**src/rtl/bin_fc_layer_seq.sv**
```systemverilog
// Binary-weight fully-connected layer: one signed activation per beat, OUT_DIM parallel +/-x accumulators.
// Latency: result registered on the edge of the last accepted beat, out_valid high the following cycle.
// Backpressure: in_ready low while a result is held; result held stable until out_valid && out_ready.
// Optional: define BIN_FC_RELU_EN to clamp negative saturated results to zero.
module bin_fc_layer_seq #(
   parameter int IN_DIM    = 10,
   parameter int OUT_DIM   = 10,
   parameter int DATA_W    = 8,
   parameter int OUT_SHIFT = 0
) (
   input  logic                      clk,
   input  logic                      rst_n,
   input  logic                      in_valid,
   output logic                      in_ready,
   input  logic [DATA_W-1:0]         in_data,
   input  logic [OUT_DIM-1:0]        in_wcol,
   input  logic                      in_last,
   output logic                      out_valid,
   input  logic                      out_ready,
   output logic [OUT_DIM*DATA_W-1:0] out_data,
   output logic                      err_len
);

   localparam int ACC_W = DATA_W + $clog2(IN_DIM) + 1;
   localparam int CNT_W = $clog2(IN_DIM);

   // Saturation bounds of the DATA_W result, expressed in accumulator width
   localparam logic signed [ACC_W-1:0] SAT_MAX = {{(ACC_W-DATA_W+1){1'b0}}, {(DATA_W-1){1'b1}}};
   localparam logic signed [ACC_W-1:0] SAT_MIN = {{(ACC_W-DATA_W+1){1'b1}}, {(DATA_W-1){1'b0}}};
   localparam logic [DATA_W-1:0]       OUT_MAX = SAT_MAX[DATA_W-1:0];
   localparam logic [DATA_W-1:0]       OUT_MIN = SAT_MIN[DATA_W-1:0];

   typedef enum logic {
      S_ACCUM = 1'b0,
      S_OUT   = 1'b1
   } state_t;

   state_t                    r_state;
   state_t                    w_state_nxt;
   logic [CNT_W-1:0]          r_cnt;
   logic signed [ACC_W-1:0]   r_acc [OUT_DIM];
   logic [OUT_DIM*DATA_W-1:0] r_out_data;
   logic                      r_err_len;

   logic                      w_in_fire;
   logic                      w_out_fire;
   logic                      w_last_beat;
   logic signed [ACC_W-1:0]   w_x_ext;
   logic signed [ACC_W-1:0]   w_acc_nxt [OUT_DIM];
   logic signed [ACC_W-1:0]   w_sh      [OUT_DIM];
   logic [DATA_W-1:0]         w_sat     [OUT_DIM];
   logic [OUT_DIM*DATA_W-1:0] w_res;

   // Activation sign-extended once; ACC_W has headroom so negating -2^(DATA_W-1) is exact
   assign w_x_ext     = {{(ACC_W-DATA_W){in_data[DATA_W-1]}}, in_data};
   assign w_last_beat = (r_cnt == CNT_W'(IN_DIM-1));

   // Per-neuron next sum, rescale and saturation
   for (genvar j = 0; j < OUT_DIM; j++) begin : g_neuron
      assign w_acc_nxt[j] = in_wcol[j] ? (r_acc[j] + w_x_ext) : (r_acc[j] - w_x_ext);
      assign w_sh[j]      = w_acc_nxt[j] >>> OUT_SHIFT;
      assign w_sat[j]     = (w_sh[j] > SAT_MAX) ? OUT_MAX :
                            (w_sh[j] < SAT_MIN) ? OUT_MIN : w_sh[j][DATA_W-1:0];
`ifdef BIN_FC_RELU_EN
      assign w_res[j*DATA_W +: DATA_W] = w_sat[j][DATA_W-1] ? '0 : w_sat[j];
`else
      assign w_res[j*DATA_W +: DATA_W] = w_sat[j];
`endif
   end

   // State register
   always_ff @(posedge clk or negedge rst_n) begin
      if (!rst_n) r_state <= S_ACCUM;
      else        r_state <= w_state_nxt;
   end

   // Next state, handshake outputs and transfer strobes
   always_comb begin
      w_state_nxt = r_state;
      in_ready    = 1'b0;
      out_valid   = 1'b0;
      w_in_fire   = 1'b0;
      w_out_fire  = 1'b0;
      case (r_state)
         S_ACCUM: begin
            in_ready  = 1'b1;
            w_in_fire = in_valid;
            if (in_valid && w_last_beat) w_state_nxt = S_OUT;
         end
         S_OUT: begin
            out_valid  = 1'b1;
            w_out_fire = out_ready;
            if (out_ready) w_state_nxt = S_ACCUM;
         end
         default: w_state_nxt = S_ACCUM;
      endcase
   end

   // Beat counter: advances per accepted beat, wraps after the last one
   always_ff @(posedge clk or negedge rst_n) begin
      if (!rst_n)             r_cnt <= '0;
      else if (w_out_fire)    r_cnt <= '0;
      else if (w_in_fire)     r_cnt <= w_last_beat ? '0 : r_cnt + 1'b1;
   end

   // Accumulators: add/subtract on accepted beats, cleared once the result is taken
   always_ff @(posedge clk or negedge rst_n) begin
      if (!rst_n) begin
         for (int j = 0; j < OUT_DIM; j++) r_acc[j] <= '0;
      end else if (w_out_fire) begin
         for (int j = 0; j < OUT_DIM; j++) r_acc[j] <= '0;
      end else if (w_in_fire) begin
         for (int j = 0; j < OUT_DIM; j++) r_acc[j] <= w_acc_nxt[j];
      end
   end

   // Result register captures the final sums on the last beat and holds them
   always_ff @(posedge clk or negedge rst_n) begin
      if (!rst_n)                     r_out_data <= '0;
      else if (w_in_fire && w_last_beat) r_out_data <= w_res;
   end

   // Sticky length error: in_last must mark exactly the final beat
   always_ff @(posedge clk or negedge rst_n) begin
      if (!rst_n)                                  r_err_len <= 1'b0;
      else if (w_in_fire && (in_last != w_last_beat)) r_err_len <= 1'b1;
   end

   assign out_data = r_out_data;
   assign err_len  = r_err_len;

endmodule

```
**config.mk**
```make
export PLATFORM = ihp-sg13g2
export DESIGN_NAME = bin_fc_layer_seq
export DESIGN_NICKNAME = d
export VERILOG_FILES = /design/src/rtl/bin_fc_layer_seq.sv
export SDC_FILE = /design/constraint.sdc
export NUM_CORES = 1
export LEC_CHECK = 0
export BUFFER_PORTS_ARGS = -buffer_cell sg13g2_buf_1
export CAP_MARGIN = 10
export CORE_ASPECT_RATIO = 0.5
export CORE_MARGIN = 22
export CORE_UTILIZATION = 50
export CTS_BUF_LIST = sg13g2_buf_4 sg13g2_buf_8
export CTS_CLUSTER_DIAMETER = 120
export DETAILED_ROUTE_END_ITERATION = 8
export GPL_ROUTABILITY_DRIVEN = 0
export GPL_TIMING_DRIVEN = 0
export PLACE_DENSITY_LB_ADDON = 0.05
export SLEW_MARGIN = 30
export SYNTH_ARGS = -nofsm -noshare
export SYNTH_HDL_FRONTEND = slang
export SYNTH_SLANG_ARGS = --single-unit
```
**constraint.sdc**
```tcl
create_clock -name clk -period 3.7 [get_ports clk]
set_clock_uncertainty 0.1 [all_clocks]
set_input_delay 0 -clock clk [delete_from_list [all_inputs] [get_ports clk]]
set_output_delay 0 -clock clk [all_outputs]
set_load 0.05 [all_outputs]
```
**ihp-sg13g2_excerpts/config.mk**
```make
# Some lines of ihp-sg13g2/config.mk
# A value set with ?= is a default, which the design's own settings replace.
export DONT_USE_CELLS += \
sg13g2_lgcp_1 \
sg13g2_sighold \
sg13g2_slgcp_1 \
sg13g2_dfrbp_2
export CORE_MARGIN ?= 17.5
export PLACE_DENSITY ?= 0.65
export MIN_ROUTING_LAYER    ?= Metal2
export MAX_ROUTING_LAYER    ?= Metal5
```
**ihp-sg13g2_excerpts/tech.lef**
```lef
# Some lines of ihp-sg13g2/lef/sg13g2_tech.lef
LAYER Metal1
  TYPE ROUTING ;
  DIRECTION HORIZONTAL ;
  PITCH 0.42 ;
  WIDTH 0.16 ;
END Metal1
LAYER Metal2
  TYPE ROUTING ;
  DIRECTION VERTICAL ;
  PITCH 0.48 ;
  WIDTH 0.20 ;
END Metal2
LAYER Metal3
  TYPE ROUTING ;
  DIRECTION HORIZONTAL ;
  PITCH 0.42 ;
  WIDTH 0.20 ;
END Metal3
LAYER Metal4
  TYPE ROUTING ;
  DIRECTION VERTICAL ;
  PITCH 0.48 ;
  WIDTH 0.20 ;
END Metal4
LAYER Metal5
  TYPE ROUTING ;
  DIRECTION HORIZONTAL ;
  PITCH 0.42 ;
  WIDTH 0.20 ;
END Metal5
# Some lines of ihp-sg13g2/lef/sg13g2_stdcell.lef
SITE CoreSite
  CLASS CORE ;
  SIZE 0.48 BY 3.78 ;
END CoreSite
```
**ihp-sg13g2_excerpts/setRC.tcl**
```tcl
# Some lines of ihp-sg13g2/setRC.tcl
# Resistance in kohm and capacitance in pF, per um of wire. Final timing uses extracted values instead.
set_layer_rc -layer Metal2 -resistance 2.53519E-03 -capacitance 1.69121E-04
set_layer_rc -layer Metal3 -resistance 1.54329E-03 -capacitance 1.82832E-04
set_layer_rc -layer Metal4 -resistance 6.31424E-04 -capacitance 1.66454E-04
set_layer_rc -layer Metal5 -resistance 6.84051E-04 -capacitance 8.57431E-05
set_wire_rc -signal -resistance 2.07259E-03 -capacitance 1.73072E-04
set_wire_rc -clock -resistance 2.48603E-03 -capacitance 1.44812E-04
```
**ihp-sg13g2_excerpts/cells.lib**
```liberty
/* Excerpt of the cell library that the flow read, with its values unchanged. Cells: for some kinds
   of gate, the type with the most total area after synthesis. It also covers part of the worst
   setup path after layout. Some of that path's arcs have their delay table, with only the index
   points near the path's slews and loads. Of an arc's conditions, only those that set its delay on
   the path are kept. Other cells, attributes and tables are omitted. */
/* ihp-sg13g2/lib/sg13g2_stdcell_typ_1p20V_25C.lib */
library (sg13g2_stdcell_typ_1p20V_25C) {
  delay_model : table_lookup;
  capacitive_load_unit (1,pf);
  leakage_power_unit : "1pW";
  time_unit : "1ns";
  voltage_unit : "1V";
  nom_temperature : 25;
  nom_voltage : 1.2;
  operating_conditions (sg13g2_stdcell_typ_1p20V_25C) {
    process : 1;
    temperature : 25;
    voltage : 1.2;
  }
  lu_table_template (TIMING_DELAY_7x7ds1) {
    variable_1 : input_net_transition;
    variable_2 : total_output_net_capacitance;
  }
  cell (sg13g2_a21oi_1) {
    area : 9.072;
    pin (Y) {
      direction : "output";
      function : "!((A1*A2)+B1)";
      timing () {
        related_pin : "B1";
        timing_sense : negative_unate;
        timing_type : combinational;
        when : "(A1 * !A2)";
        cell_fall (TIMING_DELAY_7x7ds1) {
          index_1 ("0.0186, 0.0966, 0.174, 0.3294");
          index_2 ("0.001, 0.0234");
          values ( \
            "0.0222611, 0.0743531", \
            "0.0440485, 0.120523", \
            "0.0556424, 0.155019", \
            "0.0705636, 0.206756" \
          );
        }
      }
    }
    pin (A1) {
      direction : "input";
      capacitance : 0.00301392;
    }
    pin (A2) {
      direction : "input";
      capacitance : 0.00304949;
    }
    pin (B1) {
      direction : "input";
      capacitance : 0.00287829;
    }
  }
  cell (sg13g2_and4_1) {
    area : 14.5152;
    pin (X) {
      direction : "output";
      function : "(A*B*C*D)";
      timing () {
        related_pin : "C";
        timing_sense : positive_unate;
        timing_type : combinational;
        cell_fall (TIMING_DELAY_7x7ds1) {
          index_1 ("0.0186, 0.0966");
          index_2 ("0.001, 0.0234");
          values ( \
            "0.072987, 0.131599", \
            "0.111721, 0.171103" \
          );
        }
      }
    }
    pin (A) {
      direction : "input";
      capacitance : 0.00236977;
    }
    pin (B) {
      direction : "input";
      capacitance : 0.00249579;
    }
    pin (C) {
      direction : "input";
      capacitance : 0.00249119;
    }
    pin (D) {
      direction : "input";
      capacitance : 0.00249915;
    }
  }
  cell (sg13g2_buf_1) {
    area : 7.2576;
    cell_leakage_power : 110.317;
    pin (X) {
      direction : "output";
      function : "A";
    }
    pin (A) {
      direction : "input";
      capacitance : 0.00226339;
    }
  }
  cell (sg13g2_buf_2) {
    area : 9.072;
    pin (X) {
      direction : "output";
      function : "A";
      timing () {
        related_pin : "A";
        timing_sense : positive_unate;
        timing_type : combinational;
        cell_rise (TIMING_DELAY_7x7ds1) {
          index_1 ("0.0966, 0.174");
          index_2 ("0.001, 0.0468, 0.078");
          values ( \
            "0.0935084, 0.164723, 0.20844", \
            "0.117733, 0.190429, 0.234213" \
          );
        }
      }
    }
    pin (A) {
      direction : "input";
      capacitance : 0.00261926;
    }
  }
  cell (sg13g2_dfrbpq_1) {
    area : 48.9888;
    cell_leakage_power : 510.516;
    pin (Q) {
      direction : "output";
      function : "IQ";
    }
    pin (CLK) {
      direction : "input";
      capacitance : 0.00276968;
    }
    pin (D) {
      direction : "input";
      capacitance : 0.00141962;
    }
    pin (RESET_B) {
      direction : "input";
      capacitance : 0.00508666;
    }
    ff (IQ,IQN) {
      clear : "RESET_B'";
      clocked_on : "CLK";
      next_state : "D";
    }
  }
  cell (sg13g2_mux2_1) {
    area : 18.144;
    pin (X) {
      direction : "output";
      function : "(!S*A0)+(S*A1)";
      timing () {
        related_pin : "A1";
        timing_sense : positive_unate;
        timing_type : combinational;
        cell_fall (TIMING_DELAY_7x7ds1) {
          index_1 ("0.174, 0.3294");
          index_2 ("0.001, 0.0234, 0.039");
          values ( \
            "0.152699, 0.230586, 0.268573", \
            "0.188545, 0.271794, 0.310339" \
          );
        }
      }
    }
    pin (A0) {
      direction : "input";
      capacitance : 0.00278055;
    }
    pin (A1) {
      direction : "input";
      capacitance : 0.00288461;
    }
    pin (S) {
      direction : "input";
      capacitance : 0.00505031;
    }
  }
  cell (sg13g2_nor4_1) {
    area : 10.8864;
    pin (Y) {
      direction : "output";
      function : "!(A+B+C+D)";
      timing () {
        related_pin : "D";
        timing_sense : negative_unate;
        timing_type : combinational;
        cell_rise (TIMING_DELAY_7x7ds1) {
          index_1 ("0.0186, 0.0966, 0.174, 0.3294");
          index_2 ("0.001, 0.0234");
          values ( \
            "0.0712824, 0.340684", \
            "0.0957404, 0.36616", \
            "0.114737, 0.393262", \
            "0.142229, 0.450934" \
          );
        }
      }
    }
    pin (A) {
      direction : "input";
      capacitance : 0.00298675;
    }
    pin (B) {
      direction : "input";
      capacitance : 0.003003;
    }
    pin (C) {
      direction : "input";
      capacitance : 0.00297233;
    }
    pin (D) {
      direction : "input";
      capacitance : 0.00283259;
    }
  }
  cell (sg13g2_o21ai_1) {
    area : 9.072;
    cell_leakage_power : 126.64;
    pin (Y) {
      direction : "output";
      function : "!((A1+A2)*B1)";
      timing () {
        related_pin : "A1";
        timing_sense : negative_unate;
        timing_type : combinational;
        cell_fall (TIMING_DELAY_7x7ds1) {
          index_1 ("0.174, 0.3294");
          index_2 ("0.039, 0.0648, 0.108");
          values ( \
            "0.274053, 0.382101, 0.560917", \
            "0.329951, 0.444608, 0.626838" \
          );
        }
      }
    }
    pin (A1) {
      direction : "input";
      capacitance : 0.00337155;
    }
    pin (A2) {
      direction : "input";
      capacitance : 0.0033406;
    }
    pin (B1) {
      direction : "input";
      capacitance : 0.00320963;
    }
  }
  cell (sg13g2_xnor2_1) {
    area : 14.5152;
    cell_leakage_power : 194.767;
    pin (Y) {
      direction : "output";
      function : "!(A^B)";
    }
    pin (A) {
      direction : "input";
      capacitance : 0.00562179;
    }
    pin (B) {
      direction : "input";
      capacitance : 0.00508831;
    }
  }
}
```
---- Use of the excerpt's cells after synthesis ----
instances and area
  cell                           count  area of all instances (um^2)
  dfrbpq_1                       216    10,581.6
  o21ai_1                        290    2,630.9
  xnor2_1                        146    2,119.2
  buf_1                          253    1,836.2
  a21oi_1                        151    1,369.9
  mux2_1                         32     580.6
  buf_2                          62     562.5
  nor4_1                         23     250.4
  and4_1                         7      101.6
  types not in the excerpt (27)  1,362  12,755.9
  total                          2,542  32,788.7

---- Worst setup path after layout, arc by arc ----
With extracted wires. A load is pins plus wire; the timer also models wire resistance, so a delay can differ from the table's value at that load.
start of the path
  kind .................................... input port to flip-flop
  input arrival ........................... 0.0000 ns
arcs
  cell     arc    edges       input wire delay (ns)  input slew (ns)  load capacitance (pF)  cell delay (ns)  output arrival (ns)
  buf_8    A->X   fall->fall  0.0001                 0.0002           0.0295                 0.0642           0.0642
  buf_8    A->X   fall->fall  0.0002                 0.0253           0.0180                 0.0722           0.1366
  buf_1    A->X   fall->fall  0.0004                 0.0223           0.0770                 0.2271           0.3640
  or4_1    A->X   fall->fall  0.0006                 0.2414           0.0046                 0.2579           0.6225
  buf_4    A->X   fall->fall  0.0000                 0.0475           0.0100                 0.0825           0.7050
  buf_1    A->X   fall->fall  0.0001                 0.0236           0.0525                 0.1741           0.8793
  nor4_1   D->Y   fall->rise  0.0015                 0.1667           0.0045                 0.1565           1.0373
  buf_2    A->X   rise->rise  0.0000                 0.1516           0.0567                 0.1964           1.2337
  buf_2    A->X   rise->rise  0.0006                 0.1227           0.0159                 0.1249           1.3592
  buf_1    A->X   rise->rise  0.0002                 0.0459           0.0606                 0.2297           1.5890
  nand2_1  B->Y   rise->fall  0.0006                 0.2511           0.0031                 0.0958           1.6855
  buf_1    A->X   fall->fall  0.0000                 0.0715           0.0762                 0.2473           1.9328
  buf_1    A->X   fall->fall  0.0034                 0.2392           0.0560                 0.2475           2.1837
  buf_1    A->X   fall->fall  0.0006                 0.1788           0.0827                 0.2950           2.4793
  nor3_1   B->Y   fall->rise  0.0009                 0.2589           0.0041                 0.1551           2.6353
  a21oi_1  B1->Y  rise->fall  0.0000                 0.1157           0.0038                 0.0573           2.6926
  and4_1   C->X   fall->fall  0.0000                 0.0558           0.0055                 0.1032           2.7959
  nor4_1   A->Y   fall->rise  0.0000                 0.0310           0.0123                 0.2543           3.0502
  o21ai_1  A1->Y  rise->fall  0.0001                 0.2571           0.0430                 0.3202           3.3706
  mux2_1   A1->X  fall->fall  0.0023                 0.2766           0.0017                 0.1789           3.5518
end of the path
  arrival time ............................ 3.5518 ns
  data required time ...................... 3.7644 ns
  path slack .............................. 0.2126 ns

==> run summary <==
Status: finished clean
Core Box Area: 64300 um^2
Post-route cell area: 35600 um^2
Largest net degree at the start of global routing: 9
Filler cells: 3859
Slew margin rel.: 79.5%
Hold Path Stages: 6
Worst-case reg-to-reg path depth: 19
1st-pass router iterations: 5
Worst IR Drop VDD: 8.20 mV
CP max FO: 8
Worst-Skew Late Latency: 0.29 ns
Grt ovf: 0
Cell area after placement: 34800 um^2
Net Count, Synth: 2565
Hpwl dp: 80700 um
Tap cells: 0
Post_cts resized: 0
Type of origin of the critical path: input pin
FF-to-FF setup slack: 0.84 ns
Dpl ws: 0.0570 ns
Final Hold Fails: 0
Max-slew violation count: 0
Nets: 2875
Sequential-to-total area share from yosys stat: 32.3%
Worst setup path class: input pin to register
Vias in the first global route: 18100
Critical Path Stages: 20
CTS buffer count: 32
RR Startpoint: r_acc[104]
Yosys reg bits: 216
Rows: 47
Initial core utilization: 51.0%
First-pass GRT wire length: 141000 um
Max cap viols: 0
Synth cell types: 36
Vias/cell: 6.64
Total power: 12.6 mW
Max-fanout violation count: 0
Most frequent CP cell: buf_1
Final Util: 55.4%
Layout cell share with drive strength beyond 1: 4.98%
Commonest cells after routing, fill and taps aside: buf_1, o21ai_1, dfrbpq_1, nand2_1, inv_1
Worst-margin pin slew: 0.514 ns
Final Worst Setup Slack: 0.213 ns
Synthesized area: 32800 um^2
Initial antenna violation count: 0
Number of I/O pins: 106
IO Port Bufs: 89
Most common cell after layout, fill and taps aside: buf_1
Tcrit/Tclk final: 94.3%
Sum of buffers and inverters on the critical path: 11
Per-cell routed wire length: 34.6 um
Avg Inst Size Synth: 12.9 um^2
Clock root buffer: buf_8
RSZ-0062 raised after global routing: false
Worst path top cell family by delay: buffers and inverters
Cells after synthesis: 2542
CP Capture Point: out_data[48]
Clock buffer depth: 3
Top_reg_cell synth: dfrbpq_1
Power Density: 353 nW/um^2
Fin Setup TNS: 0 ns
Ys Warns: 1
Worst Path Required: 3.76 ns
Antenna-violating nets left: 0
Die ar.: 91400 um^2
Area Growth Syn to Fin: 8.56%
Clock slew at reported path FFs: 0.04 ns
CP arrival: 3.55 ns
DRC: 0
Final Critical Period: 3.49 ns
Drt initial violations: 1343
CTS sink cnt: 216
Routed wire length: 98600 um
Crit path max-delay cell type: o21ai_1
CTS HTree Levels: 2
Die W: 406 um
Final setup viols: 0
# diodes: 0
Setup crit start: in_data[0]
Routed vias: 18900
Die height: 225 um
R2R Path End: out_data[12]
CP Cell Sequence: buf_8 -> buf_8 -> buf_1 -> or4_1 -> buf_4 -> buf_1 -> nor4_1 -> buf_2 -> buf_2 -> buf_1 -> nand2_1 -> buf_1 -> buf_1 -> buf_1 -> nor3_1 -> a21oi_1 -> and4_1 -> nor4_1 -> o21ai_1 -> mux2_1
CTS tree: done
Pleak: 1930 nW
Highest Clock Rate: 0.287 GHz
Crit. End Element: register
Worst path max stage delay: 0.32 ns
HP Class: input pin to register
All-layer global routing usage: 13.7%
[final cells by class]
type / count / area [um^2] / share of cell area, %
clock buffer: 33 / 778 / 2.19
inverter: 196 / 1070 / 3.01
buffer: 342 / 2880 / 8.10
timing repair buffer: 276 / 2030 / 5.70
sequential: 216 / 10600 / 29.7
multi-input combinational: 1788 / 18300 / 51.3
[per-layer routing]
metal	vias up	wire length, um	GRT usage (%)	part of all wire (%)
Metal2	8742	41400	28.2	42
Metal3	759	50800	25.8	52
Metal5	-	1580	0.668	1.6
Metal1	9372	-	-	-
Metal4	54	4820	0.181	4.9
[cells in the mapped netlist (all sizes together), types with 55 or more instances]
cell	count	share of area [%]
a21o	89	3.4
a21oi	155	4.4
nand2	204	4.5
buf	342	8.8
a22oi	127	4.2
xnor2	146	6.5
nand3	102	2.8
o21ai	290	8.0
and2	65	1.8
dfrbpq	216	32
a221oi	55	2.4
nor3	95	2.8
nor2	168	3.8
inv	196	3.3
[report_power, final]
group | total (mW) | switching, mW | internal [mW]
registers | 4.75 | 0.248 | 4.51
clock network | 1.31 | 0.648 | 0.659
logic | 6.50 | 4.18 | 2.32
[registers in the layout (all words and copies together) (netlist names)]
name / count
r_acc: 130
out_data: 80
r_cnt: 4
err_len: 1
r_state: 1
[tightest hold or removal path, stage by stage]
cell,delay [ns]
buf_1,0.11
o21ai_1,0.08
o21ai_1,0.08
xnor2_1,0.13
nand2_1,0.06
o21ai_1,0.06
[stage by stage]
stage | instances | hold WS, ns
4_1_cts | 2851 | 0.134
5_1_grt | 2851 | 0.182
3_3_place_gp | 2631 | 0.163
6_report | 2851 | 0.174
3_5_place_dp | 2815 | 0.166
2_1_floorplan | 2542 | -0.00299
[cell families (layout without fill, tap and decap cells)]
family	Yosys count	after routing	share of synthesized area, %
flip-flops	216	216	32.3
AND/OR/NAND/NOR	845	845	22.8
buffers and inverters	538	847	12.1
XOR/XNOR	195	195	8.63
multiplexers	32	32	1.77
AO/OA/AOI/OAI	716	716	22.5
[worst min-delay path by stage]
stage                     startpoint   endpoint  slack (ns)
final                     in_wcol[4]  r_acc[67]        0.17
after global routing      in_data[0]  r_acc[54]        0.18
after CTS                 in_wcol[4]  r_acc[67]        0.13
after detailed placement     in_last    err_len        0.17
after global placement       in_last    err_len        0.16
after floorplan                rst_n    err_len      -0.003
[repair_timing]
item,4_1_cts,5_1_grt
hold buffers,3,0
endpoints found under the hold margin,5,0
setup buffers,0,0
No activity file was read; power rests on OpenSTA's default activity.
